### config.mk
export PLATFORM = ihp-sg13g2
export DESIGN_NAME = ball_datapath_flat
export DESIGN_NICKNAME = d
export VERILOG_FILES = /design/src/rtl/ball_datapath_if.sv /design/src/rtl/ball_datapath.sv /design/src/flat_wrapper.sv
export SDC_FILE = /design/constraint.sdc
export NUM_CORES = 1
export LEC_CHECK = 0
export ABC_AREA = 1
export BUFFER_PORTS_ARGS = -buffer_cell sg13g2_buf_2
export CAP_MARGIN = 25
export CORE_AREA = 24 24 124 127
export CTS_BUF_LIST = sg13g2_buf_16
export CTS_CLUSTER_DIAMETER = 100
export CTS_CLUSTER_SIZE = 8
export DETAILED_ROUTE_END_ITERATION = 10
export DIE_AREA = 0 0 148 151
export GPL_TIMING_DRIVEN = 1
export PLACE_DENSITY = 0.89
export SETUP_SLACK_MARGIN = 0.15
export SLEW_MARGIN = 20
export SYNTH_ARGS = -nofsm -noshare
export SYNTH_HDL_FRONTEND = slang
export SYNTH_SLANG_ARGS = --single-unit
export TNS_END_PERCENT = 30
### constraint.sdc
create_clock -name clk -period 3.3 [get_ports clk]
set_clock_uncertainty 0.15 [all_clocks]
set_input_delay 0.99 -clock clk [delete_from_list [all_inputs] [get_ports clk]]
set_output_delay 0.99 -clock clk [all_outputs]
set_load 0.01 [all_outputs]
### src/rtl/ball_datapath_if.sv
// Ball control/status bundle between the control FSM (master) and the datapath (slave).
// Latency: wires only, no registers.
// Backpressure: none; move_tick is a strobe and sw is a one-cycle pulse. Score fields need BALL_SCORE_EN.
interface ball_datapath_if;
    logic       move_tick;
    logic [3:0] cw_ballMovement;
    logic [9:0] paddle_left_y;
    logic [9:0] paddle_right_y;
    logic [3:0] sw_ballMovement;
    logic [9:0] ball_x;
    logic [9:0] ball_y;
    logic       serving;
`ifdef BALL_SCORE_EN
    logic [3:0] score_left;
    logic [3:0] score_right;

    modport master (
        output move_tick, cw_ballMovement, paddle_left_y, paddle_right_y,
        input  sw_ballMovement, ball_x, ball_y, serving, score_left, score_right
    );
    modport slave (
        input  move_tick, cw_ballMovement, paddle_left_y, paddle_right_y,
        output sw_ballMovement, ball_x, ball_y, serving, score_left, score_right
    );
`else
    modport master (
        output move_tick, cw_ballMovement, paddle_left_y, paddle_right_y,
        input  sw_ballMovement, ball_x, ball_y, serving
    );
    modport slave (
        input  move_tick, cw_ballMovement, paddle_left_y, paddle_right_y,
        output sw_ballMovement, ball_x, ball_y, serving
    );
`endif
endinterface

### src/rtl/ball_datapath.sv
// Ball position datapath: steps the ball on move_tick, reports paddle/border/miss events as set-word pulses.
// Latency: a step taken on clk N shows position and sw at N+1; sw returns to 0000 at N+2.
// Backpressure: none; cw is sampled every clk and serve (0101) overrides any step. Scores need BALL_SCORE_EN.
module ball_datapath #(
    parameter int H_ACTIVE       = 640,
    parameter int V_ACTIVE       = 480,
    parameter int BALL_SIZE      = 8,
    parameter int PADDLE_L_X     = 16,
    parameter int PADDLE_R_X     = 616,
    parameter int PADDLE_W       = 8,
    parameter int PADDLE_H       = 64,
    parameter int TICKS_PER_STEP = 1,
    parameter int SERVE_TICKS    = 60
) (
    input  logic           clk,
    input  logic           reset,
    ball_datapath_if.slave bus
);
    localparam logic [9:0]  CX       = 10'((H_ACTIVE - BALL_SIZE) / 2);
    localparam logic [9:0]  CY       = 10'((V_ACTIVE - BALL_SIZE) / 2);
    localparam logic [9:0]  X_MAX    = 10'(H_ACTIVE - BALL_SIZE);
    localparam logic [9:0]  Y_MAX    = 10'(V_ACTIVE - BALL_SIZE);
    localparam logic [9:0]  PL_HIT_X = 10'(PADDLE_L_X + PADDLE_W);
    localparam logic [10:0] PR_HIT_X = 11'(PADDLE_R_X);
    localparam logic [10:0] BS11     = 11'(BALL_SIZE);
    localparam logic [10:0] PH11     = 11'(PADDLE_H);
    localparam logic [3:0]  DIV_LAST = 4'(TICKS_PER_STEP - 1);
    localparam int          SC_W     = (SERVE_TICKS < 2) ? 1 : $clog2(SERVE_TICKS + 1);
    localparam logic [SC_W-1:0] SERVE_LOAD = SC_W'(SERVE_TICKS);

    localparam logic [3:0] CW_PXPY  = 4'b0001;
    localparam logic [3:0] CW_NXNY  = 4'b0010;
    localparam logic [3:0] CW_NXPY  = 4'b0011;
    localparam logic [3:0] CW_PXNY  = 4'b0100;
    localparam logic [3:0] CW_SERVE = 4'b0101;

    localparam logic [3:0] SW_NONE  = 4'b0000;
    localparam logic [3:0] SW_HIT_R = 4'b0001;
    localparam logic [3:0] SW_HIT_L = 4'b0010;
    localparam logic [3:0] SW_TOP   = 4'b0011;
    localparam logic [3:0] SW_BOT   = 4'b0100;
    localparam logic [3:0] SW_MISS  = 4'b0101;

    logic [9:0]      ball_x;
    logic [9:0]      ball_y;
    logic [3:0]      sw;
    logic            serving;
    logic [SC_W-1:0] serve_cnt;
    logic [3:0]      tick_div;

    logic            mv_px, mv_nx, mv_py, mv_ny;
    logic [9:0]      x_nxt, y_nxt;
    logic [10:0]     y_ext;
    logic            ovl_l, ovl_r;
    logic [3:0]      evt;
    logic            do_step;

    // Decode the commanded direction; undefined codes move nowhere and raise no events.
    always_comb begin
        mv_px = 1'b0;
        mv_nx = 1'b0;
        mv_py = 1'b0;
        mv_ny = 1'b0;
        case (bus.cw_ballMovement)
            CW_PXPY: begin mv_px = 1'b1; mv_py = 1'b1; end
            CW_NXNY: begin mv_nx = 1'b1; mv_ny = 1'b1; end
            CW_NXPY: begin mv_nx = 1'b1; mv_py = 1'b1; end
            CW_PXNY: begin mv_px = 1'b1; mv_ny = 1'b1; end
            default: ;
        endcase
    end

    // Candidate position one pixel along the direction, saturated at the screen edges.
    always_comb begin
        x_nxt = ball_x;
        y_nxt = ball_y;
        if (mv_px && ball_x < X_MAX)
            x_nxt = ball_x + 10'd1;
        else if (mv_nx && ball_x != 10'd0)
            x_nxt = ball_x - 10'd1;
        if (mv_py && ball_y < Y_MAX)
            y_nxt = ball_y + 10'd1;
        else if (mv_ny && ball_y != 10'd0)
            y_nxt = ball_y - 10'd1;
    end

    // Vertical overlap with each paddle, widened to 11 bits so top+height cannot wrap.
    assign y_ext = {1'b0, y_nxt};
    assign ovl_l = ((y_ext + BS11) > {1'b0, bus.paddle_left_y}) &&
                   (y_ext < ({1'b0, bus.paddle_left_y} + PH11));
    assign ovl_r = ((y_ext + BS11) > {1'b0, bus.paddle_right_y}) &&
                   (y_ext < ({1'b0, bus.paddle_right_y} + PH11));

    // Classify the post-step position; earlier branches win when several apply.
    always_comb begin
        evt = SW_NONE;
        if ((mv_nx && x_nxt == 10'd0) || (mv_px && x_nxt == X_MAX))
            evt = SW_MISS;
        else if (mv_nx && x_nxt == PL_HIT_X && ovl_l)
            evt = SW_HIT_L;
        else if (mv_px && ({1'b0, x_nxt} + BS11) == PR_HIT_X && ovl_r)
            evt = SW_HIT_R;
        else if (mv_ny && y_nxt == 10'd0)
            evt = SW_TOP;
        else if (mv_py && y_nxt == Y_MAX)
            evt = SW_BOT;
    end

    assign do_step = bus.move_tick && !serving && (tick_div == DIV_LAST) &&
                     (bus.cw_ballMovement != CW_SERVE);

    // Position, serve hold, tick divider and the one-cycle event pulse.
    always_ff @(posedge clk) begin
        if (reset) begin
            ball_x    <= CX;
            ball_y    <= CY;
            sw        <= SW_NONE;
            serving   <= 1'b1;
            serve_cnt <= SERVE_LOAD;
            tick_div  <= 4'd0;
        end else if (bus.cw_ballMovement == CW_SERVE) begin
            ball_x    <= CX;
            ball_y    <= CY;
            sw        <= SW_NONE;
            serving   <= 1'b1;
            serve_cnt <= SERVE_LOAD;
            tick_div  <= 4'd0;
        end else begin
            sw <= SW_NONE;
            if (bus.move_tick && serving) begin
                if (serve_cnt == '0 || serve_cnt == SC_W'(1)) begin
                    serve_cnt <= '0;
                    serving   <= 1'b0;
                end else begin
                    serve_cnt <= serve_cnt - SC_W'(1);
                end
            end
            if (do_step) begin
                tick_div <= 4'd0;
                ball_x   <= x_nxt;
                ball_y   <= y_nxt;
                sw       <= evt;
            end else if (bus.move_tick && !serving) begin
                tick_div <= tick_div + 4'd1;
            end
        end
    end

    assign bus.sw_ballMovement = sw;
    assign bus.ball_x          = ball_x;
    assign bus.ball_y          = ball_y;
    assign bus.serving         = serving;

`ifdef BALL_SCORE_EN
    logic [3:0] score_left;
    logic [3:0] score_right;

    // A miss at the left wall scores for the right player and vice versa; decimal wrap.
    always_ff @(posedge clk) begin
        if (reset) begin
            score_left  <= 4'd0;
            score_right <= 4'd0;
        end else if (do_step && evt == SW_MISS) begin
            if (x_nxt == 10'd0)
                score_right <= (score_right == 4'd9) ? 4'd0 : score_right + 4'd1;
            else
                score_left  <= (score_left == 4'd9) ? 4'd0 : score_left + 4'd1;
        end
    end

    assign bus.score_left  = score_left;
    assign bus.score_right = score_right;
`endif
endmodule

### src/flat_wrapper.sv
// flat-port wrapper written by rule: the top's interface ports become plain ports
module ball_datapath_flat 
#(
    parameter int H_ACTIVE       = 640,
    parameter int V_ACTIVE       = 480,
    parameter int BALL_SIZE      = 8,
    parameter int PADDLE_L_X     = 16,
    parameter int PADDLE_R_X     = 616,
    parameter int PADDLE_W       = 8,
    parameter int PADDLE_H       = 64,
    parameter int TICKS_PER_STEP = 1,
    parameter int SERVE_TICKS    = 60
)
  (clk, reset, bus_move_tick, bus_cw_ballMovement, bus_paddle_left_y, bus_paddle_right_y, bus_sw_ballMovement, bus_ball_x, bus_ball_y, bus_serving);
  ball_datapath_if bus_i ();
  input  logic clk;
  input  logic reset;
  input wire logic [$bits(bus_i.move_tick)-1:0] bus_move_tick;
  input wire logic [$bits(bus_i.cw_ballMovement)-1:0] bus_cw_ballMovement;
  input wire logic [$bits(bus_i.paddle_left_y)-1:0] bus_paddle_left_y;
  input wire logic [$bits(bus_i.paddle_right_y)-1:0] bus_paddle_right_y;
  output wire logic [$bits(bus_i.sw_ballMovement)-1:0] bus_sw_ballMovement;
  output wire logic [$bits(bus_i.ball_x)-1:0] bus_ball_x;
  output wire logic [$bits(bus_i.ball_y)-1:0] bus_ball_y;
  output wire logic [$bits(bus_i.serving)-1:0] bus_serving;
  assign bus_i.move_tick = bus_move_tick;
  assign bus_i.cw_ballMovement = bus_cw_ballMovement;
  assign bus_i.paddle_left_y = bus_paddle_left_y;
  assign bus_i.paddle_right_y = bus_paddle_right_y;
  assign bus_sw_ballMovement = bus_i.sw_ballMovement;
  assign bus_ball_x = bus_i.ball_x;
  assign bus_ball_y = bus_i.ball_y;
  assign bus_serving = bus_i.serving;
  ball_datapath #(.H_ACTIVE(H_ACTIVE), .V_ACTIVE(V_ACTIVE), .BALL_SIZE(BALL_SIZE), .PADDLE_L_X(PADDLE_L_X), .PADDLE_R_X(PADDLE_R_X), .PADDLE_W(PADDLE_W), .PADDLE_H(PADDLE_H), .TICKS_PER_STEP(TICKS_PER_STEP), .SERVE_TICKS(SERVE_TICKS)) u_core (.clk(clk), .reset(reset), .bus(bus_i));
endmodule
[Yosys cells after proc, flatten, opt, wreduce, memory -nomap -nowiden]
Index checks and enable logic that the tools add are counted.
Cells by class
  $add $sub $neg: 10
  magnitude comparators: 6
  eq/ne operators: 11
  muxes and demuxes: 14
  bitwise logic cells: 1
  reductions and logical operators: 37
Operators by type and width (count)
  10-bit 2-to-1 mux: 4
  10-bit by 4-bit adder with 11-bit output, second input constant: 2
  10-bit by 7-bit adder with 11-bit output, second input constant: 2
  11-bit by 10-bit greater-than comparator with 1-bit output: 2
  10-bit by 11-bit < comparator with 1-bit output: 2
  10-bit by 1-bit adder with 10-bit output, second input constant: 2
  10-bit logical NOT: 2
  10-bit nonzero test: 2
  10-bit by 1-bit subtractor with 10-bit output, second input constant: 2
  1-bit logical AND: 18
  3-bit 2-to-1 mux: 5
  11-bit by 10-bit == test with 1-bit output, second input constant: 1
  10-bit == test, second input constant: 1
  10-bit by 5-bit == test with 1-bit output, second input constant: 1
  10-bit by 9-bit == test with 1-bit output, second input constant: 1
  10-bit < comparator, second input constant: 1
  10-bit by 9-bit < comparator with 1-bit output, second input constant: 1
  2-bit OR reduction: 5
  4-bit by 2-bit == test with 1-bit output, second input constant: 2
  4-bit by 3-bit == test with 1-bit output, second input constant: 2
  7-bit OR reduction: 1
  6-bit by 1-bit == test with 1-bit output, second input constant: 1
  6-bit logical NOT: 1
  6-bit 2-to-1 mux: 1
  12 further kinds: 17
Word-level totals
  register bits: 35
  input bits: 27
  output and inout bits: 25
  word-level logic and storage cells: 87

[Longest topological paths before layout]
Gate-level depths: netlist of run 1.
  depth in word-level cells: 13
  depth in mapped cells: 27
  mapped depth without buffers: 26

[Least setup slack after synthesis of run 1]
OpenSTA, ideal clock, no wires.
  path kind: input port to flip-flop
  from: in bus_cw_ballMovement[2]
  to: reg u_core.sw[0], in the netlist u_core.bus.sw_ballMovement[0]
  arrival: 2.596 ns
  data required time: 3.026 ns
  path slack: 0.430 ns
  stages on the path: 20
  path buffers: 0
  path through: inv_2 nor2_2 nand2_2 a21oi_2 nand3_1 nor2b_2 nand4_1 nand2_2 nand2_2 inv_4 nand3_1 xnor2_1 nand2_1 nand2_2 nand2_2 nand2_2 nand2_2 nand2_2 nand2_2 a21oi_1
On the way
  cells in the longest elaborated chain, start to end: 13
  elaborated cells on any way between the ends: 50
  those cells by class: add/sub (2); order compare (4); eq/ne (9); mux (12); bitwise (1); reduce/logical (22)
Ends and longest elaborated chain
  start: declaration: line flat_wrapper.sv:19  | input wire logic [$bits(bus_i.cw_ballMovement)-1:0] bus_cw_ballMovement;
  4-bit by 2-bit == test with 1-bit output or 4-bit by 3-bit == test with 1-bit output (tied branches): line ball_datapath.sv:64  | case (bus.cw_ballMovement)
  2-bit OR reduction (no source line)
  1-bit 2-to-1 mux: line ball_datapath.sv:64
  1-bit logical AND, on equally long branches: line ball_datapath.sv:83, ball_datapath.sv:79
  10-bit 2-to-1 mux, on equally long branches: line ball_datapath.sv:83, ball_datapath.sv:79
  10-bit 2-to-1 mux, on equally long branches: line ball_datapath.sv:81, ball_datapath.sv:77
  10-bit by 4-bit adder with 11-bit output, on equally long branches: line ball_datapath.sv:89, ball_datapath.sv:91, ball_datapath.sv:101
  11-bit by 10-bit greater-than comparator with 1-bit output or 11-bit by 10-bit == test with 1-bit output (tied branches): line ball_datapath.sv:91, ball_datapath.sv:101
  1-bit logical AND, on equally long branches: line ball_datapath.sv:91, ball_datapath.sv:101
  1-bit logical AND: line ball_datapath.sv:101  | else if (mv_px && ({1'b0, x_nxt} + BS11) == PR_HIT_X && ovl_r)
  3-bit 2-to-1 mux: line ball_datapath.sv:101
  3-bit 2-to-1 mux: line ball_datapath.sv:99  | else if (mv_nx && x_nxt == PL_HIT_X && ovl_l)
  3-bit 2-to-1 mux: line ball_datapath.sv:97  | if ((mv_nx && x_nxt == 10'd0) || (mv_px && x_nxt == X_MAX))
  end signal: assignment: line ball_datapath.sv:142  | sw <= evt;
  end: declaration: line ball_datapath.sv:46  | logic [3:0] sw;
Several ways; a longest one is shown, not always the timed one.
A chain may end at the register's enable or synchronous reset.

[Worst setup path after layout of run 1]
  from: in bus_cw_ballMovement[3]
  to: reg u_core.sw[0], in the netlist u_core.bus.sw_ballMovement[0]
Same word-level chain as after synthesis.

==> impl_metrics.csv, run 1 <==
group,metric,value,unit
finish,diodes,0,
global_routing,globalRouteOverflowTotal,0,
setup_path,max_stage_delay,180,ps
detailed_routing,drtIter0Drc,326,
detailed_routing,drc,0,
place,io_buffers,50,
clock_network,cts_made_buffers,9,
timing,slew_viol_final,0,
synthesis,syn-cell-area,0.00573,mm2
clock_network,cts_sinks,34,
power,p_leak,213,nW
power,clkPwrFrac,46.7,%
timing,drv_fanout,0,
synthesis,synthCells,505,
clock_network,cts.path.max_buffers,2,
setup_path,worstPathCellList,"buf_2, nor2_2, nand2_1, nor2_2, nand2_2, inv_4, nand3_1, nand2_2, xnor2_1, nor2_2, nand2_2, inv_4, nand3_1, xnor2_1, buf_2, nand2_1, nand2_2, nand2_2, nand2_2, nand2_2, nand2_2, nand2_2, a21oi_1",
finish,nets,648,
setup_path,end_kind,"flip-flop",
global_routing,grt_max_degree,9,
global_routing,grt_usage,7.88,%
timing,final-setup-viol-count,0,
worst_hold_path,hold_start,"u_core.serve_cnt[5]",
detailed_routing,viasPerCell,5.83,
floorplan,die_h,151,um
clock_network,cts.clk_slew.worst_paths,20,ps
floorplan,die_x,148,um
run,cap_violations,0,
finish,layoutNonFillerInstCount,625,
clock_network,cts_max_level,3,
finish,multi_input_area,0.00356,mm2
detailed_routing,dr.pass1.iters,5,
timing,worstMarginPinSlew,413,ps
setup_path,cp-start-kind,"input port",
setup_path,crit_required,3180,ps
setup_path,timing.rr.start,"u_core.bus.ball_y[3]",
synthesis,synth-seq-area-share,29.1,%
timing,setup-tns-final,0,ps
place,place_hpwl,10.3,mm
power,p_comb_share,7.7,%
timing,worst_slack,187,ps
clock_network,cts-root-buf,"buf_16",
worst_hold_path,hp-class,"flip-flop to flip-flop",
setup_path,path_max_fanout,7,
clock_network,clock_latency,160,ps
timing,finalCritPeriodShare,94.3,%
global_routing,grt_util_metal4,0.0845,%
global_routing,grt_pass1_wl,20.2,mm
clock_network,cts_tree,"built",
place,routabilityCongestion,0.509,
floorplan,die_area,0.0223,mm2
global_routing,antenna_found_initial,0,
timing,timing.hold.ws,139,ps
power,p_sw_share,17.9,%
detailed_routing,wire_per_inst,21.0,um
finish,postLayoutCoreUtil,71.8,%
floorplan,taps,0,
floorplan,floorplan.rows,26,
setup_path,cp-startpoint,"bus_cw_ballMovement[3]",
synthesis,synthTopCellsByArea,"dfrbpq_1 29%, nand2_1 12%, a21oi_1 7.0%",
power,p_switching,0.212,mW
finish,regArea,0.00167,mm2
synthesis,synthFlopType,"dfrbpq_1",
setup_path,crit_type,"input port to flip-flop",
synthesis,synth_top_cell_by_area,"dfrbpq_1",
timing,finalHoldViolations,0,
finish,fillCellCount,501,
global_routing,grt.metal3_usage,10.9,%
timing,grt_setup_unrepaired,"true",
global_routing,grt_pass1_vias,3400,
synthesis,synth_top_cells_by_count,"95 x nand2_1, 67 x inv_1, 50 x nor2_1, 44 x a21oi_1",
power,p_int,0.974,mW
global_routing,gr-max-usage-layer,"Metal2",
synthesis,ys_warn_count,1,
power,seq_power_share,45.6,%
detailed_routing,vias,3646,
place,dp_slack,34.9,ps
synthesis,yosysUniqueCellTypes,31,
timing,max_freq,0.321,GHz
floorplan,num_io_pins,52,
power,peakVddDrop,1.97,mV
clock_network,ctsHoldBuffers,0,
synthesis,syn_avg_cell_area,11.3,um2
global_routing,grt_use_metal2,22.1,%
detailed_routing,drt-total-wl,13.1,mm
outcome,status,"finished clean",
detailed_routing,detail-route-antenna-nets,0,
setup_path,arrival,3000,ps
timing,maxSlewHeadroom,83.5,%
floorplan,start_util,58.4,%
finish,drive_gt1_share,18.9,%
setup_path,crit_top_cell,"nand2_2",
synthesis,synth_top_area_share,29.1,%
synthesis,yosysMostFrequentCell,"nand2_1",
floorplan,core_area,0.00981,mm2
power,p_per_area,168,mW/mm2
synthesis,ys_ff_latch,34,
setup_path,slowest_stage,"xnor2_1",
place,dp.cells,589,
finish,areaGrowthSynthToFinish,23.0,%
timing,layout_min_cycle_time,3110,ps
setup_path,rrSetupSlack,830,ps
-- per-layer routing --
layer	share of wire, %	wire [um]
Metal2	55	7240
Metal3	38	5000
Metal4	6.9	904
Metal5	0	0
-- per-stage QoR --
stage | power [mW] | instance area, um2
finish | 1.19 | 7050
global route | 1.22 | 7050
CTS | 1.19 | 6840
detailed placement | 0.631 | 6400
global placement | 0.628 | 6400
floorplan | 0.603 | 5970
-- layout by cell type (no fill, tap or decap), types with 3 or more instances in the layout --
cell type	instances
nor2_2	10
nor4_1	4
a22oi_1	14
nor2_1	48
nand2_1	89
nand3_1	36
xnor2_1	20
buf_16	9
inv_1	73
nand2_2	32
inv_2	4
a21oi_1	44
nor2b_1	8
tiehi	34
a21o_1	3
buf_2	53
dfrbpq_1	34
a21oi_2	3
nand4_1	6
nand2b_1	8
buf_1	30
nor3_1	9
nand3b_1	3
inv_4	3
xor2_1	5
o21ai_1	36
-- final cells by class --
class | instances | share of cell area, %
timing repair buffer | 83 | 9.91
inverter | 74 | 6.05
multi-input combinational | 384 | 50.5
tie | 35 | 3.60
clock buffer | 9 | 5.79
sequential | 34 | 23.6
clock inverter | 6 | 0.463
-- critical path, delay by kind of cell --
kind	cells	cell delay (ps)
and+or+nand+nor	16	1330
buffers and inverters	4	310
xor gates and xnor gates	2	300
AOI/OAI and AO/OA	1	60
-- repair_timing --
action,4_1_cts,5_1_grt
gates resized for setup,0,11
setup buffers,0,21
endpoints found under the setup margin,0,3
-- sequential cells by signal, indices dropped and copies added, names as in the netlist --
register                    cells
u_core.bus.ball_y              10
u_core.bus.sw_ballMovement      3
u_core.serve_cnt                6
u_core.bus.ball_x              10
u_core.bus.serving              1
u_core.tick_div                 4
-- cell families after synthesis --
group / count (synthesis) / share of synthesized area (%)
AND/OR/NAND/NOR: 259 / 38.2
other: 2 / 0.253
flip-flops: 34 / 29.1
XOR/XNOR: 25 / 6.33
buffers and inverters: 85 / 9.37
AO/OA/AOI/OAI: 100 / 16.7
-- power by group through the flow --
stage / logic (mW) / registers, mW / clock network [mW]
3_5_place_dp: 0.0863 / 0.544 / 0
5_1_grt: 0.102 / 0.541 / 0.580
2_1_floorplan: 0.0590 / 0.544 / 0
4_1_cts: 0.0876 / 0.541 / 0.560
6_report: 0.0918 / 0.541 / 0.554
3_3_place_gp: 0.0840 / 0.544 / 0
-- final timing paths --
path | to | depth (start not counted)
setup / recovery | u_core.bus.sw_ballMovement[0] | 23
hold / removal | u_core.serve_cnt[5] | 2
setup reg to reg | u_core.bus.sw_ballMovement[0] | 24
hold reg to reg | u_core.serve_cnt[5] | 2
Note: power is estimated with default switching activity, not from simulation.
==> run 2, diff against run 1 <==
--- a/config.mk
+++ b/config.mk
@@ -5,17 +5,17 @@
 export SDC_FILE = /design/constraint.sdc
 export NUM_CORES = 1
 export LEC_CHECK = 0
-export ABC_AREA = 1
 export BUFFER_PORTS_ARGS = -buffer_cell sg13g2_buf_2
 export CAP_MARGIN = 25
-export CORE_AREA = 24 24 124 127
+export CORE_AREA = 24 24 132 135
 export CTS_BUF_LIST = sg13g2_buf_16
 export CTS_CLUSTER_DIAMETER = 100
 export CTS_CLUSTER_SIZE = 8
 export DETAILED_ROUTE_END_ITERATION = 10
-export DIE_AREA = 0 0 148 151
+export DIE_AREA = 0 0 156 159
 export GPL_TIMING_DRIVEN = 1
-export PLACE_DENSITY = 0.89
+export HOLD_SLACK_MARGIN = 0.15
+export PLACE_DENSITY = 0.9
 export SETUP_SLACK_MARGIN = 0.15
 export SLEW_MARGIN = 20
 export SYNTH_ARGS = -nofsm -noshare
==> impl_metrics.csv, run 2 <==
group,metric,value,unit
setup_path,cp-start-kind,"input port",
place,dp_slack,-55.6,ps
timing,drv_fanout,0,
synthesis,synth-simple-area-share,36.6,%
power,p_leak,240,nW
timing,grt_setup_unrepaired,"true",
floorplan,core_area,0.0114,mm2
setup_path,r2r_cells,16,
synthesis,synth_top_cell_by_area,"dfrbpq_1",
timing,timing.hold.ws,174,ps
synthesis,syn-cell-area,0.00693,mm2
detailed_routing,drt-total-wl,17.4,mm
synthesis,synth_comb_area_leader,"simple AND/OR/NAND/NOR gates",
detailed_routing,drtIter0Drc,520,
clock_network,cts_sinks,34,
timing,max_freq,0.317,GHz
setup_path,crit_required,3180,ps
worst_hold_path,whs_path_depth,2,
finish,reg.largest.list,"u_core.bus.ball_x (10), u_core.bus.ball_y (10), u_core.serve_cnt (6)",
clock_network,cts_tree,"built",
timing,setup-tns-final,0,ps
place,place_hpwl,13.0,mm
finish,fillCellCount,556,
detailed_routing,wire_per_inst,24.5,um
floorplan,floorplan.rows,28,
timing,layout_min_cycle_time,3160,ps
detailed_routing,detail-route-antenna-nets,0,
clock_network,cts-root-buf,"buf_16",
synthesis,ys_warn_count,1,
synthesis,yosysUniqueCellTypes,36,
setup_path,path_buf_inv,3,
synthesis,syn_avg_cell_area,11.8,um2
global_routing,globalRouteOverflowTotal,0,
setup_path,crit_family,"compound AO/OA/AOI/OAI gates",
timing,worstMarginPinSlew,408,ps
global_routing,grt_max_degree,9,
synthesis,synthFlopType,"dfrbpq_1",
synthesis,synthCells,589,
timing,maxSlewHeadroom,83.7,%
detailed_routing,dr.pass1.iters,5,
floorplan,num_io_pins,52,
setup_path,arrival,3040,ps
floorplan,die_h,159,um
finish,diodes,0,
place,routabilityCongestion,0.519,
timing,finalHoldViolations,0,
finish,final_common_cell,"buf_1",
synthesis,synth_top_cells_by_count,"64 x nor2_1, 63 x nand2_1, 50 x o21ai_1, 41 x a21oi_1, 41 x buf_1",
run,cap_violations,0,
timing,final-setup-viol-count,0,
timing,finalCritPeriodShare,95.7,%
setup_path,end_kind,"flip-flop",
floorplan,die_area,0.0248,mm2
global_routing,grt_usage,9.15,%
global_routing,grt_pass1_vias,4388,
synthesis,ys_ff_latch,34,
clock_network,cts.path.max_buffers,2,
setup_path,cp.depth,17,
setup_path,max_stage_delay,210,ps
global_routing,grt_pass1_wl,27.1,mm
clock_network,cts_made_buffers,9,
power,p_per_area,144,mW/mm2
floorplan,die_x,156,um
floorplan,start_util,60.7,%
setup_path,crit_top_cell,"a221oi_1",
setup_path,crit_type,"input port to flip-flop",
detailed_routing,drc,0,
finish,final_cell_mix,"67 x buf_1, 63 x nor2_1, 62 x nand2_1",
power,power,1.20,mW
finish,drive_gt1_share,11.5,%
finish,nets,734,
synthesis,synth-seq-area-share,24.0,%
finish,areaGrowthSynthToFinish,20.2,%
clock_network,ctsHoldBuffers,0,
setup_path,path_max_fanout,5,
power,peakVddDrop,2.14,mV
clock_network,cts_max_level,3,
synthesis,synth_mux_area_share,2.36,%
detailed_routing,vias,4798,
place,io_buffers,50,
clock_network,cts.clk_slew.worst_paths,20,ps
floorplan,taps,0,
synthesis,synthTopCellsByArea,"dfrbpq_1 24%, nor2_1 6.7%, nand2_1 6.6%",
synthesis,yosysMostFrequentCell,"nor2_1",
timing,worst_slack,143,ps
synthesis,synth-compound-area-share,20.8,%
worst_hold_path,hp-class,"flip-flop to flip-flop",
outcome,status,"finished clean",
setup_path,worstPathCellList,"buf_16, buf_1, xnor2_1, nor2_1, a221oi_1, nor3_1, buf_2, xnor2_1, and4_1, a221oi_1, a221oi_1, a21oi_1, o21ai_1, a221oi_1, o21ai_1, o21ai_1, a21oi_1",
synthesis,synthXorXnorAreaFrac,7.33,%
detailed_routing,viasPerCell,6.75,
synthesis,synth_top_area_share,24.0,%
clock_network,clock_latency,160,ps
timing,slew_viol_final,0,
global_routing,antenna_found_initial,0,
setup_path,slowest_stage,"a221oi_1",
finish,postLayoutCoreUtil,72.9,%
## run 2: cell count changes after synthesis, sizes merged, moves of 10 or more
cell,previous run,this run
nand2,121,63
inv,74,32
buf,11,51
a221oi,0,17
nor3,10,26
o21ai,36,50
and2,1,13
a21o,3,13
## run 2: final timing paths
path | start | end | slack, ps
setup / recovery | bus_cw_ballMovement[2] | u_core.bus.sw_ballMovement[0] | 140
hold reg to reg | u_core.serve_cnt[5] | u_core.serve_cnt[5] | 170
hold / removal | u_core.serve_cnt[5] | u_core.serve_cnt[5] | 170
setup reg to reg | u_core.bus.ball_y[7] | u_core.bus.sw_ballMovement[0] | 500
## run 2: cell families (layout without fill, tap and decap cells)
group	after synthesis	count (layout)
mux	9	9
buf+inv	83	172
xor+xnor	35	35
compound gates	140	140
flops	34	34
other cells	2	35
simple gates	286	286
## run 2: repair_timing
| item | CTS | global route |
|---|---|---|
| gates resized for setup | 6 | 14 |
| endpoints found under the setup margin | 2 | 3 |
| setup buffers | 5 | 14 |
| pin swaps | 8 | 17 |
## run 2: power breakdown
group	switching (mW)	internal, mW
clock	0.153	0.401
combinational	0.0618	0.0457
sequential	0.00259	0.539
## run 2: final cells by class
| type | count | area [um2] | area share (%) |
|---|---|---|---|
| Inverter | 32 | 176 | 2.11 |
| Multi-Input combinational cell | 470 | 4690 | 56.3 |
| Sequential cell | 34 | 1670 | 20.0 |
| Timing Repair Buffer | 125 | 1100 | 13.3 |
| Clock buffer | 9 | 408 | 4.90 |
| Tie cell | 35 | 254 | 3.05 |
| Clock inverter | 6 | 32.7 | 0.392 |
## run 2: metal layers
metal	GRT usage, %	part of all wire, %	routed length, um	vias to the layer above
Metal2	24.7	49	8590	2144
Metal4	0.449	11	1910	8
Metal3	12.7	40	6920	361
Metal5	0	0.11	20	-
Metal1	-	-	-	2285
## run 2: worst reg2reg max path: stages (launching register included)
cell and delay [ps]:
dfrbpq_1 290, and3_1 200, nand2b_1 180, buf_1 210, a221oi_1 270, or2_1 170, buf_2 130, o21ai_1 70
a22oi_1 100, a221oi_1 60, nor3_1 200, a21oi_1 70, nor4_1 160, a21oi_1 130, and2_1 100, o21ai_1 100
a21oi_1 80
## run 2: through the flow
step	instances	instance area (um2)
4_1_cts	697	8110
3_3_place_gp	677	7620
5_1_grt	711	8330
6_report	711	8330
2_1_floorplan	622	7180
3_5_place_dp	677	7620
==> run 3, diff against run 2 <==
--- a/config.mk
+++ b/config.mk
@@ -7,15 +7,17 @@
 export LEC_CHECK = 0
 export BUFFER_PORTS_ARGS = -buffer_cell sg13g2_buf_2
 export CAP_MARGIN = 25
-export CORE_AREA = 24 24 132 135
+export CELL_PAD_IN_SITES_DETAIL_PLACEMENT = 1
+export CELL_PAD_IN_SITES_GLOBAL_PLACEMENT = 2
+export CORE_AREA = 24 24 164 167
 export CTS_BUF_LIST = sg13g2_buf_16
 export CTS_CLUSTER_DIAMETER = 100
 export CTS_CLUSTER_SIZE = 8
 export DETAILED_ROUTE_END_ITERATION = 10
-export DIE_AREA = 0 0 156 159
+export DIE_AREA = 0 0 188 191
 export GPL_TIMING_DRIVEN = 1
 export HOLD_SLACK_MARGIN = 0.15
-export PLACE_DENSITY = 0.9
+export PLACE_DENSITY = 0.89
 export SETUP_SLACK_MARGIN = 0.15
 export SLEW_MARGIN = 20
 export SYNTH_ARGS = -nofsm -noshare
==> impl_metrics.csv, run 3 (synthesis gave the netlist of run 2 again) <==
group,metric,value,unit
outcome,status,"finished clean",
timing,final-setup-viol-count,0,
timing,slew_viol_final,0,
clock_network,cts_sinks,34,
setup_path,end_kind,"flip-flop",
timing,finalCritPeriodShare,93.4,%
finish,final_common_cell,"buf_1",
timing,max_freq,0.325,GHz
global_routing,globalRouteOverflowTotal,0,
power,p_per_area,141,mW/mm2
global_routing,antenna_found_initial,0,
place,place_hpwl,14.9,mm
power,peakVddDrop,2.26,mV
floorplan,num_io_pins,52,
setup_path,worstPathCellList,"buf_16, xor2_1, nand3_1, buf_4, buf_1, nor2_2, buf_2, or4_1, mux2_1, nand3_1, a221oi_1, a221oi_1, o21ai_1, nand3_1, a221oi_1, o21ai_1, o21ai_1, a21oi_1",
timing,finalHoldViolations,0,
global_routing,grt_pass1_vias,4534,
worst_hold_path,whs_path_depth,2,
finish,postLayoutCoreUtil,43.8,%
detailed_routing,drt-total-wl,18.7,mm
finish,areaGrowthSynthToFinish,23.4,%
setup_path,r2r_cells,16,
place,routabilityCongestion,0.490,
setup_path,crit_type,"input port to flip-flop",
finish,nets,750,
finish,reg.largest.list,"u_core.bus.ball_x (10), u_core.bus.ball_y (10), u_core.serve_cnt (6)",
floorplan,core_area,0.0195,mm2
setup_path,arrival,2970,ps
setup_path,cp-startpoint,"bus_cw_ballMovement[2]",
setup_path,path_buf_inv,4,
detailed_routing,wire_per_inst,25.7,um
setup_path,slowest_stage,"a221oi_1",
timing,grt_setup_unrepaired,"true",
finish,drive_gt1_share,14.4,%
global_routing,grt_pass1_wl,29.2,mm
timing,layout_min_cycle_time,3080,ps
finish,final_cell_mix,"73 x buf_1, 61 x nand2_1, 60 x nor2_1",
power,seq_power_share,44.8,%
finish,fillCellCount,1534,
floorplan,die_h,191,um
power,p_switching,0.220,mW
run,cap_violations,0,
detailed_routing,drc,0,
detailed_routing,detail-route-antenna-nets,0,
place,io_buffers,50,
worst_hold_path,hold_start,"u_core.serve_cnt[5]",
global_routing,grt_usage,6.81,%
place,dp.cells,689,
setup_path,path_max_fanout,5,
timing,drv_fanout,0,
power,p_int,0.989,mW
power,p_comb_share,9.4,%
detailed_routing,viasPerCell,6.21,
power,p_leak,642,nW
clock_network,cts.clk_slew.worst_paths,20,ps
floorplan,die_area,0.0359,mm2
timing,worstMarginPinSlew,424,ps
floorplan,floorplan.rows,37,
power,clkPwrFrac,45.8,%
power,p_sw_share,18.2,%
clock_network,clock_latency,160,ps
setup_path,cp-start-kind,"input port",
setup_path,max_stage_delay,220,ps
floorplan,taps,0,
clock_network,cts_made_buffers,9,
setup_path,crit_required,3190,ps
clock_network,ctsHoldBuffers,0,
clock_network,cts_max_level,3,
finish,layoutNonFillerInstCount,727,
detailed_routing,dr.pass1.iters,4,
timing,maxSlewHeadroom,83.1,%
detailed_routing,vias,4513,
setup_path,crit_family,"compound AO/OA/AOI/OAI gates",
global_routing,grt_max_degree,9,
detailed_routing,drtIter0Drc,250,
clock_network,cts_tree,"built",
setup_path,cp.depth,18,
clock_network,cts.path.max_buffers,2,
floorplan,start_util,35.5,%
setup_path,timing.rr.start,"u_core.bus.ball_y[7]",
worst_hold_path,hp-class,"flip-flop to flip-flop",
finish,diodes,0,
floorplan,die_x,188,um
clock_network,cts-root-buf,"buf_16",
==> run 3: changes by cell type in the layout (fill, tap and decap cells not counted), sizes merged <==
cell / change
buf: +16
==> run 3: power groups by stage <==
stage	registers (mW)	clock network [mW]	logic [mW]
floorplan	0.545	0	0.0699
global placement	0.545	0	0.0984
detailed placement	0.545	0	0.102
CTS	0.542	0.562	0.104
global route	0.542	0.575	0.127
finish	0.542	0.554	0.114
==> run 3: final cells by class <==
| cell class | instances | area (um2) | share of cell area [%] |
|---|---|---|---|
| tie cells | 35 | 254 | 2.97 |
| clock inverters | 6 | 32.7 | 0.382 |
| repair buffers | 141 | 1260 | 14.8 |
| multi-input cells | 470 | 4760 | 55.6 |
| clock buffers | 9 | 408 | 4.77 |
| flip-flops and latches | 34 | 1670 | 19.5 |
| inverters | 32 | 176 | 2.06 |
==> run 3: routing by layer <==
metal / vias to the layer above / global-route usage (%) / wire length [um]
Metal3: 91 / 10.3 / 7840
Metal4: 0 / 0 / 412
Metal1: 2320 / - / -
Metal5: - / 0 / 0
Metal2: 2102 / 17.9 / 10400
==> run 3: final timing paths <==
path,end,slack (ps)
setup / recovery,u_core.bus.sw_ballMovement[0],220
hold / removal,u_core.serve_cnt[5],160
setup reg to reg,u_core.bus.sw_ballMovement[2],540
hold reg to reg,u_core.serve_cnt[5],160
==> run 3: metrics by stage <==
stage          power [mW]  worst slack [ps]  TNS (ps)  area [um2]  hold slack, ps
6_report             1.21               219         0        8560             155
5_1_grt              1.25              71.4         0        8560             176
4_1_cts              1.21               169         0        8180             168
3_5_place_dp        0.647             -98.2      -243        7710             161
3_3_place_gp        0.644             -65.9      -111        7710             143
2_1_floorplan       0.615               155         0        7180             124
==> run 3: repair_timing <==
item / CTS / global route
setup buffers: 2 / 21
gates resized for setup: 3 / 37
setup endpoints to repair: 3 / 3
pin swaps: 2 / 23
==> run 3: tightest hold or removal path, stage by stage (launching register included) <==
cell and delay [ps]:
dfrbpq_1 170, o21ai_1 40, nand2_1 50
